===== config.mk =====
export PLATFORM = ihp-sg13g2
export DESIGN_NAME = load_store_unit
export DESIGN_NICKNAME = d
export VERILOG_FILES = /design/src/rtl/load_store_unit.sv
export SDC_FILE = /design/constraint.sdc
export NUM_CORES = 1
export LEC_CHECK = 0
export BUFFER_PORTS_ARGS = -buffer_cell sg13g2_buf_4
export CORE_UTILIZATION = 35
export DETAILED_ROUTE_END_ITERATION = 16
export PLACE_DENSITY = 0.69
export SLEW_MARGIN = 0
export SYNTH_ARGS = -nofsm -noshare
export SYNTH_HDL_FRONTEND = slang
export SYNTH_SLANG_ARGS = --single-unit

===== constraint.sdc =====
create_clock -name clk -period 3.7 [get_ports clk]
set_input_delay 0.37 -clock clk [delete_from_list [all_inputs] [get_ports clk]]
set_output_delay 0.37 -clock clk [all_outputs]
set_load 0.05 [all_outputs]

===== src/rtl/load_store_unit.sv =====
// RV64I MEM stage: one aligned 64-bit data-memory access per op, with store lane
// steering, load extraction and extension, and misaligned/illegal-op reporting.
module load_store_unit #(
  parameter int XLEN   = 64,
  parameter int STRB_W = XLEN / 8
) (
  input  logic              clk,
  input  logic              rst,
  input  logic              ex_valid,
  output logic              ex_ready,
  input  logic              ex_is_load,
  input  logic              ex_is_store,
  input  logic [2:0]        ex_funct3,
  input  logic [XLEN-1:0]   ex_addr,
  input  logic [XLEN-1:0]   ex_wdata,
  input  logic [4:0]        ex_rd,
  output logic              dmem_req_valid,
  input  logic              dmem_req_ready,
  output logic [XLEN-1:0]   dmem_addr,
  output logic              dmem_we,
  output logic [STRB_W-1:0] dmem_wstrb,
  output logic [XLEN-1:0]   dmem_wdata,
  input  logic              dmem_rsp_valid,
  input  logic [XLEN-1:0]   dmem_rdata,
  output logic              wb_valid,
  output logic [4:0]        wb_rd,
  output logic [XLEN-1:0]   wb_data,
  output logic              exc_valid,
  output logic [1:0]        exc_cause,
  output logic [XLEN-1:0]   exc_addr
);

  typedef enum logic [1:0] {IDLE, REQ, WAIT} state_t;

  state_t      state, state_nxt;
  logic        load_q;
  logic [2:0]  funct3_q;
  logic [2:0]  off_q;
  logic [4:0]  rd_q;

  logic              accept, illegal, misal, fault;
  logic [1:0]        cause;
  logic [STRB_W-1:0] strb;
  logic [XLEN-1:0]   rep;
  logic [XLEN-1:0]   shifted, ext;

  assign accept  = (state == IDLE) && ex_valid && (ex_is_load || ex_is_store);
  // A store cannot use the unsigned encodings; both flags set means load.
  assign illegal = (ex_funct3 == 3'b111) || (!ex_is_load && ex_funct3[2]);
  assign fault   = illegal || misal;
  assign cause   = illegal ? 2'd2 : (ex_is_load ? 2'd0 : 2'd1);

  always_comb begin
    misal = 1'b0;
    strb  = '1;
    rep   = ex_wdata;
    unique case (ex_funct3[1:0])
      2'd0: begin
        strb = 8'h01 << ex_addr[2:0];
        rep  = {8{ex_wdata[7:0]}};
      end
      2'd1: begin
        misal = ex_addr[0];
        strb  = 8'h03 << ex_addr[2:0];
        rep   = {4{ex_wdata[15:0]}};
      end
      2'd2: begin
        misal = |ex_addr[1:0];
        strb  = 8'h0F << ex_addr[2:0];
        rep   = {2{ex_wdata[31:0]}};
      end
      default: misal = |ex_addr[2:0];
    endcase
  end

  assign shifted = dmem_rdata >> {off_q, 3'b000};

  always_comb begin
    unique case (funct3_q)
      3'b000:  ext = {{56{shifted[7]}},  shifted[7:0]};
      3'b001:  ext = {{48{shifted[15]}}, shifted[15:0]};
      3'b010:  ext = {{32{shifted[31]}}, shifted[31:0]};
      3'b100:  ext = {56'd0, shifted[7:0]};
      3'b101:  ext = {48'd0, shifted[15:0]};
      3'b110:  ext = {32'd0, shifted[31:0]};
      default: ext = shifted;
    endcase
  end

  always_comb begin
    state_nxt      = state;
    ex_ready       = 1'b0;
    dmem_req_valid = 1'b0;
    unique case (state)
      IDLE: begin
        ex_ready = 1'b1;
        if (accept && !fault) state_nxt = REQ;
      end
      REQ: begin
        dmem_req_valid = 1'b1;
        if (dmem_req_ready) state_nxt = load_q ? WAIT : IDLE;
      end
      WAIT: if (dmem_rsp_valid) state_nxt = IDLE;
      default: state_nxt = IDLE;
    endcase
  end

  always_ff @(posedge clk) begin
    if (rst) begin
      state      <= IDLE;
      load_q     <= 1'b0;
      funct3_q   <= '0;
      off_q      <= '0;
      rd_q       <= '0;
      dmem_addr  <= '0;
      dmem_we    <= 1'b0;
      dmem_wstrb <= '0;
      dmem_wdata <= '0;
      wb_valid   <= 1'b0;
      wb_rd      <= '0;
      wb_data    <= '0;
      exc_valid  <= 1'b0;
      exc_cause  <= '0;
      exc_addr   <= '0;
    end else begin
      state     <= state_nxt;
      wb_valid  <= 1'b0;
      exc_valid <= 1'b0;
      if (accept) begin
        if (fault) begin
          exc_valid <= 1'b1;
          exc_cause <= cause;
          exc_addr  <= ex_addr;
        end else begin
          // Request fields are held in registers so they stay stable across stalls.
          load_q     <= ex_is_load;
          funct3_q   <= ex_funct3;
          off_q      <= ex_addr[2:0];
          rd_q       <= ex_rd;
          dmem_addr  <= {ex_addr[XLEN-1:3], 3'b000};
          dmem_we    <= !ex_is_load;
          dmem_wstrb <= ex_is_load ? '0 : strb;
          dmem_wdata <= ex_is_load ? '0 : rep;
        end
      end
      if (state == WAIT && dmem_rsp_valid) begin
        wb_valid <= 1'b1;
        wb_rd    <= rd_q;
        wb_data  <= ext;
      end
    end
  end

endmodule


==> results of run 1 <==
[power breakdown]
group	internal (W)	switching (W)	total (W)
Sequential	0.00429	0.0000360	0.00432
Clock	0.00195	0.000970	0.00292
Combinational	0.000345	0.000507	0.000853
[layout make-up]
cell class              count  area, µm²
tie cells                 288       2090
clock buffers              50       2250
inverters                  57        310
fillers                  4391      38800
repair buffers            676       8390
multi-input cells        1118      11500
flip-flops and latches    285      14000
[through the flow]
step           total power, W  instance area (µm²)  setup slack [ns]  util [%]  hold WS (ns)
6_report              0.00809                38500              1.55      49.8         0.274
5_1_grt               0.00830                38500              1.45      49.8         0.229
4_1_cts               0.00811                38500              1.60      49.8         0.224
3_5_place_dp          0.00520                36200              1.50      46.9         0.291
3_3_place_gp          0.00519                36200              1.58      46.9         0.282
2_1_floorplan         0.00484                29600              2.21         -         0.273
[logic make-up after synthesis]
group / count (synthesis) / synth area share (%)
other cells: 2 / 0.0528
flops: 285 / 50.8
mux: 129 / 10.3
compound gates: 350 / 13.1
simple gates: 639 / 18.3
buf+inv: 224 / 7.43
[worst max-delay path, stage by stage (launching register included)]
cell and delay (ns):
dfrbpq_1 0.23, buf_1 0.19, mux2_2 0.24, mux4_1 0.24, a22oi_1 0.28, and4_1 0.32, buf_1 0.20, buf_1 0.21
a221oi_1 0.11
[worst paths after layout]
| kind | to | slack [ns] | cells after the start |
|---|---|---|---|
| setup / recovery | wb_data[57]$_SDFFE_PP0P_ | 1.55 | 8 |
| hold / removal | exc_addr[22]$_SDFFE_PP0P_ | 0.27 | 3 |
| setup reg to reg | wb_data[57]$_SDFFE_PP0P_ | 1.55 | 8 |
| hold reg to reg | wb_rd[0]$_SDFFE_PP0P_ | 0.29 | 2 |
[flip-flops by register name (all words and copies together) (netlist names), 3 cells and up]
signal and count:
dmem_addr 61, dmem_wdata 64, dmem_wstrb 8, exc_addr 64
funct3_q 3, off_q 3, rd_q 5, wb_data 64
wb_rd 5
[cell usage in the layout (no fill, tap or decap)]
master	netlist	layout
and4_1	2	2
or2_1	20	20
nand3b_1	4	4
nor2b_1	19	19
mux2_2	1	1
a22oi_1	9	9
o21ai_1	21	21
nand2_1	431	431
a21o_1	12	12
nand2b_1	11	11
tielo	1	3
buf_1	97	196
nor2_1	34	34
inv_1	57	57
buf_4	16	480
nor3_1	17	17
mux2_1	104	104
tiehi	1	285
nand3_1	68	68
or3_1	3	3
nand4_1	19	19
buf_16	4	49
and3_1	4	4
mux4_1	24	24
buf_8	11	1
nor4_1	1	1
a221oi_1	67	67
dfrbpq_1	285	285
and2_1	6	6
a21oi_1	241	241
[routing by layer]
layer	GRT usage [%]	share of wire (%)
Metal5	0	0.0037
Metal4	0.274	3.8
Metal3	15.6	42
Metal2	26.7	54
==> run metrics, run 1 <==
setup bufs post-CTS 0; Die Width 315 µm; full die area 0.0994 mm²; CP startpoint off_q[1]$_SDFFE_PP0P_; first drt pass iteration count 5; Top Ports 483; vias in the first global route 15000; Global Route Usage Sum 10.4%; die height 315 µm; Clock Skew 0.00502 ns; synth top area cells dfrbpq_1 51%, nand2_1 11%, a21oi_1 8.0%; total CTS buffers 45; layout net count 2678; routed len/inst 32.7 µm; floorplan core area 0.0772 mm²; cell taking the most area after synthesis dfrbpq_1; Final Hold Fails 0; final total negative setup slack 0 ns; total wire length 80900 µm; worst skew pair latency 0.27 ns; CP max FO 8; crit share post-route 58.1%; Worst slew margin 75.9%; tapcell count 0; routed wl Metal4 3060 µm; share of layout cells above drive strength 1 21.5%; Max VDD drop 0.00682 V; fmax 0.465 GHz; H-tree depth 3; Worst-path clk slew 0.03 ns; Worst Setup Path Type reg2reg; gr ovfl total 0; # DRC 0; Placed Instances 2424; Longest Clk Path Bufs 3; Initial Utilization 35.6%; CP Data Required Time 3.83 ns; actual slew at the worst max-slew pin 0.604 ns; largest net degree at the start of global routing 9; status finished clean; DP Wirelength 68500 µm; reg2reg start off_q[1]$_SDFFE_PP0P_; top-count cell post-synth nand2_1; Final GP Congestion 0.584; P_leak 2690 nW; CP Capture Type register; dominant synthesized flop cell dfrbpq_1; Synth Register Bits 285; HP Start ex_addr[22]; Slew Limit Fails 0; RSZ-0062 raised after global routing false; syn_area_per_cell 16.9 µm²; post-DR vias/cell 5.85; Post-synth top cells 431 x nand2_1, 285 x dfrbpq_1, 241 x a21oi_1; row cnt 73; Yosys top cell area share 50.8%; Metal3 wire length 34000 µm; n_diodes 0; Critical Path Source Type register; Post-Syn Area 0.0275 mm²; Iter 0 DRT Violations 962; IO Port Bufs 479; via count 14500; Cell variety after synth 31; Worst EP arrival 2.28 ns; TritonCTS clock tree built; Routed Antenna Nets 0; final std cells w/o fill 2474; Metal2 wire length 43800 µm; Max Cap Viol 0; Hold Buf Count CTS 0; Layout area overhead 40.0%; initial antenna violation count 0; Synth Warn # 1; sequential area share after synthesis 50.8%; Final Setup Violations 0; Final min period 2.15 ns; worst min path class in2reg; max-fanout violation count 0; quantity of gates resized following cts 0; Num Clock Sinks 285; CTS root buffer buf_16; Cells after Synth 1629; Cell Pwr Density 210 mW/mm²; first-pass GRT wire length 117000 µm
(Power assumes the default switching activity.)
==> inputs of run 2 (changes only) <==
- clock period: 3.7 -> 2 ns (I/O delays scaled with it)
==> run 2 against run 1 <==
- largest power group unchanged
- critical path type unchanged
- global-route usage shrank 0.15 points
- setup slack lost 1.3 ns
- clock power grew 85%
- via count shrank 1.3%
==> run metrics, run 2 (same netlist as run 1, synthesis figures left out) <==
floorplan core area 0.0772 mm²; initial antenna violation count 0; status finished clean; fmax 0.567 GHz; routed len/inst 32.0 µm; Initial Utilization 35.6%; Longest Clk Path Bufs 3; GR peak layer Metal2; H-tree depth 3; Max VDD drop 0.00953 V; grt Metal4 use 0.313%; final instance area 0.0387 mm²; Critical Path Source Type register; R2R setup slack 0.24 ns; Slew Limit Fails 0; Global Route Usage Sum 10.2%; vias in the first global route 14800; Routed Antenna Nets 0; Final Setup Violations 0; layout net count 2700; total CTS buffers 45; Num Clock Sinks 285; Cell Pwr Density 388 mW/mm²; first-pass GRT wire length 116000 µm; Layout area overhead 40.8%; gr ovfl total 0; total wire length 79900 µm; Final GP Congestion 0.589; RSZ-0062 raised after global routing false; max-fanout violation count 0; Largest regs dmem_wdata x64, exc_addr x64, wb_data x64; worst min path class in2reg; Final Hold Fails 0; CP Capture Type register; final total negative setup slack 0 ns; CP max FO 8; Worst slew margin 83.7%; Max Cap Viol 0; quantity of gates resized following cts 0; most common cell after layout, fill and taps aside buf_4; Iter 0 DRT Violations 821; first drt pass iteration count 4; full die area 0.0994 mm²; # DRC 0; die height 315 µm; setup bufs post-CTS 0; DP Wirelength 67700 µm; share of layout cells above drive strength 1 21.9%; Worst Setup Path Type reg2reg; CP Data Required Time 2.13 ns; TritonCTS clock tree built; Worst-path clk slew 0.02 ns; row cnt 73; P_leak 2680 nW; Worst EP arrival 1.90 ns; via count 14300; Cell Area, Placed 0.0364 mm²; Final min period 1.76 ns; post-DR vias/cell 5.73; tapcell count 0; Hold Buf Count CTS 0; Die Width 315 µm; actual slew at the worst max-slew pin 0.407 ns; Metal2 usage in global routing 25.9%; most frequent cells in the layout 484 x buf_4, 431 x nand2_1, 285 x dfrbpq_1, 285 x tiehi, 241 x a21oi_1; CTS root buffer buf_16; IO Port Bufs 479; n_diodes 0; worst skew pair latency 0.27 ns; global routing usage on Metal3 15.7%; Clock Skew 0.00660 ns; crit share post-route 88.1%; Top Ports 483; largest net degree at the start of global routing 9
-- run 2: cell types whose count changed in the layout (fill, tap and decap cells not counted) --
cell	previous run	this run
buf_2	0	11
buf_1	196	202
buf_4	480	484
buf_8	1	2
-- run 2: final timing paths --
check	from	to	depth (start not counted)
min	ex_addr[51]	exc_addr[51]$_SDFFE_PP0P_	3
max reg2reg	off_q[1]$_SDFFE_PP0P_	wb_data[57]$_SDFFE_PP0P_	8
max	off_q[1]$_SDFFE_PP0P_	wb_data[57]$_SDFFE_PP0P_	8
min reg2reg	rd_q[2]$_SDFFE_PP0P_	wb_rd[2]$_SDFFE_PP0P_	2
-- run 2: critical path, cell delays in order (launching register included) --
cell      delay [ns]
dfrbpq_1        0.26
buf_1           0.21
nor2b_1         0.09
mux4_1          0.23
a22oi_1         0.14
and4_1          0.28
buf_2           0.17
buf_2           0.15
a221oi_1        0.09
-- run 2: final cells by class --
| type | count | area [µm²] |
|---|---|---|
| Multi-Input combinational cell | 1118 | 11500 |
| Sequential cell | 285 | 14000 |
| Tie cell | 288 | 2090 |
| Inverter | 57 | 310 |
| Timing Repair Buffer | 698 | 8610 |
| Fill cell | 4419 | 38500 |
| Clock buffer | 50 | 2250 |
-- run 2: report_power, final --
group          switching, W  internal (W)
sequential        0.0000677       0.00793
combinational      0.000937      0.000649
clock               0.00181       0.00360
-- run 2: routing by layer --
| metal | up-vias | wire (µm) |
|---|---|---|
| Metal4 | 2 | 2490 |
| Metal3 | 306 | 34200 |
| Metal2 | 6701 | 43200 |
| Metal5 | - | 2 |
| Metal1 | 7287 | - |
-- run 2: per-stage QoR --
| stage | util [%] | worst slack [ns] | total power, W | hold WS, ns | std cells |
|---|---|---|---|---|---|
| 2_1_floorplan | - | 0.583 | 0.00895 | 0.273 | 1915 |
| 3_3_place_gp | 47.2 | 0.288 | 0.00962 | 0.283 | 2446 |
| 3_5_place_dp | 47.2 | 0.260 | 0.00963 | 0.287 | 2446 |
| 4_1_cts | 50.1 | 0.260 | 0.0150 | 0.0552 | 2496 |
| 5_1_grt | 50.1 | 0.124 | 0.0154 | 0.0564 | 2496 |
| 6_report | 50.1 | 0.238 | 0.0150 | 0.105 | 2496 |
==> inputs of run 3 (changes only) <==
- ABC_AREA: default -> 1
- PLACE_DENSITY: 0.69 -> 0.68
==> run 3 against run 2 <==
- cell count grew 12%
- clock skew decreased by 0.0015 ns
- area after synthesis up 0.38%
- setup slack improved by 0.067 ns
- register-to-register slack gained 0.07 ns
- combinational power increased by 120%
- fmax rose by 4.0%
- first-iteration DRC count is 13% higher
- total power rose by 17%
- clock power is essentially flat
- critical path depth rose by 3
- hold slack got worse by 0.018 ns
- largest power group unchanged
==> run metrics, run 3 <==
status finished clean; IO Port Bufs 479; share of layout cells above drive strength 1 21.3%; Longest Clk Path Bufs 3; HP Start rst; cell taking the most area after synthesis dfrbpq_1; initial antenna violation count 0; pre-CTS setup slack 0.350 ns; Layout area overhead 41.5%; full die area 0.0997 mm²; post-route setup slack 0.305 ns; crit share post-route 84.7%; FILL cells 4512; Die Width 316 µm; Top Ports 483; Num Clock Sinks 285; Iter 0 DRT Violations 927; Slew Limit Fails 0; CP Capture Type register; largest net degree at the start of global routing 9; total CTS buffers 45; Hold Buf Count CTS 0; Global Route Usage Sum 10.5%; gr ovfl total 0; dominant synthesized flop cell dfrbpq_1; layout net count 2991; CP max FO 8; fmax 0.590 GHz; Post-synth top cells 317 x a21oi_1, 285 x dfrbpq_1, 279 x o21ai_1; Critical Path Source Type register; Synth Register Bits 285; Routed Antenna Nets 0; Cell variety after synth 31; final core utilization 50.5%; Worst EP arrival 1.85 ns; top-count cell post-synth a21oi_1; Initial Utilization 35.7%; max-fanout violation count 0; final instance area 0.0390 mm²; most frequent cells in the layout 485 x buf_4, 317 x a21oi_1, 285 x dfrbpq_1, 285 x tiehi, 279 x o21ai_1; Cells after Synth 1883; most common cell after layout, fill and taps aside buf_4; actual slew at the worst max-slew pin 0.295 ns; Metal2 usage in global routing 26.6%; first drt pass iteration count 4; Worst Setup Path Type reg2reg; sequential area share after synthesis 50.6%; DP Wirelength 69700 µm; worst skew pair latency 0.28 ns; Max Cap Viol 0; first-pass GRT wire length 119000 µm; row cnt 73; vias in the first global route 15500; routed len/inst 29.6 µm; Worst slew margin 88.2%; syn_area_per_cell 14.6 µm²; Cell Pwr Density 449 mW/mm²; Worst-path clk slew 0.03 ns; via count 15500; Max VDD drop 0.0113 V; GR peak layer Metal2; Final GP Congestion 0.611; CP Data Required Time 2.16 ns; Final Setup Violations 0; P_leak 2660 nW; Post-Syn Area 0.0276 mm²; RSZ-0062 raised after global routing false; final total negative setup slack 0 ns; TritonCTS clock tree built; reg2reg start off_q[0]$_SDFFE_PP0P_; Cell Area, Placed 0.0368 mm²; global routing usage on Metal3 16.1%; quantity of gates resized following cts 0; Clock Skew 0.00513 ns; n_diodes 0; Final Hold Fails 0; worst min path class in2reg; Synth Warn # 1; die height 316 µm; post-DR vias/cell 5.56; grt Metal4 use 0.346%; CP startpoint off_q[0]$_SDFFE_PP0P_; total wire length 82600 µm; tapcell count 0; CTS root buffer buf_16; Final min period 1.69 ns; synth top area cells dfrbpq_1 51%, a21oi_1 10%, o21ai_1 9.2%; # DRC 0; setup bufs post-CTS 0; Largest regs dmem_wdata x64, exc_addr x64, wb_data x64; floorplan core area 0.0774 mm²; H-tree depth 3; Yosys top cell area share 50.6%
## run 3: critical path, stage by stage (launching register included)
cell and delay [ns]:
dfrbpq_1 0.26, buf_1 0.21, buf_1 0.18, buf_1 0.18
buf_1 0.18, nor2_1 0.08, a21oi_1 0.10, nand2_1 0.10
a21oi_1 0.08, a21oi_1 0.07, nor2b_1 0.08, nor2_1 0.05
## run 3: path summary, 6_finish.rpt
path	to	slack, ns	cells after the start
hold reg to reg	dmem_addr[22]$_SDFFE_PP0P_	0.29	2
setup / recovery	wb_data[22]$_SDFFE_PP0P_	0.31	11
setup reg to reg	wb_data[22]$_SDFFE_PP0P_	0.31	11
hold / removal	dmem_wdata[32]$_SDFFE_PP0P_	0.09	2
## run 3: cells by family after synthesis
kind of cell | share of synthesized area, %
buf+inv | 10.8
mux | 0.395
compound gates | 21.1
simple gates | 17.0
flops | 50.6
other cells | 0.0526
## run 3: stage by stage
stage / hold slack [ns] / std cells / total power, W
2_1_floorplan: 0.269 / 2169 / 0.0108
3_3_place_gp: 0.278 / 2737 / 0.0121
3_5_place_dp: 0.280 / 2737 / 0.0122
4_1_cts: 0.0290 / 2787 / 0.0176
5_1_grt: 0.0370 / 2787 / 0.0181
6_report: 0.0875 / 2787 / 0.0175
## run 3: report_power, final
part           internal (W)  switching (W)
combinational       0.00123        0.00222
clock               0.00360        0.00181
sequential          0.00844       0.000220
## run 3: area by class of cell
class	instances	area, µm²	area share [%]
Sequential cell	285	14000	35.8
Multi-Input combinational cell	1214	10600	27.2
Tie cell	288	2090	5.35
Inverter	222	1240	3.17
Timing Repair Buffer	728	8870	22.7
Clock buffer	50	2250	5.75
## run 3: routing by layer
layer | vias up | wire length [µm]
Metal4 | 8 | 2870
Metal2 | 7099 | 44400
Metal5 | - | 190
Metal3 | 463 | 35200
Metal1 | 7917 | -
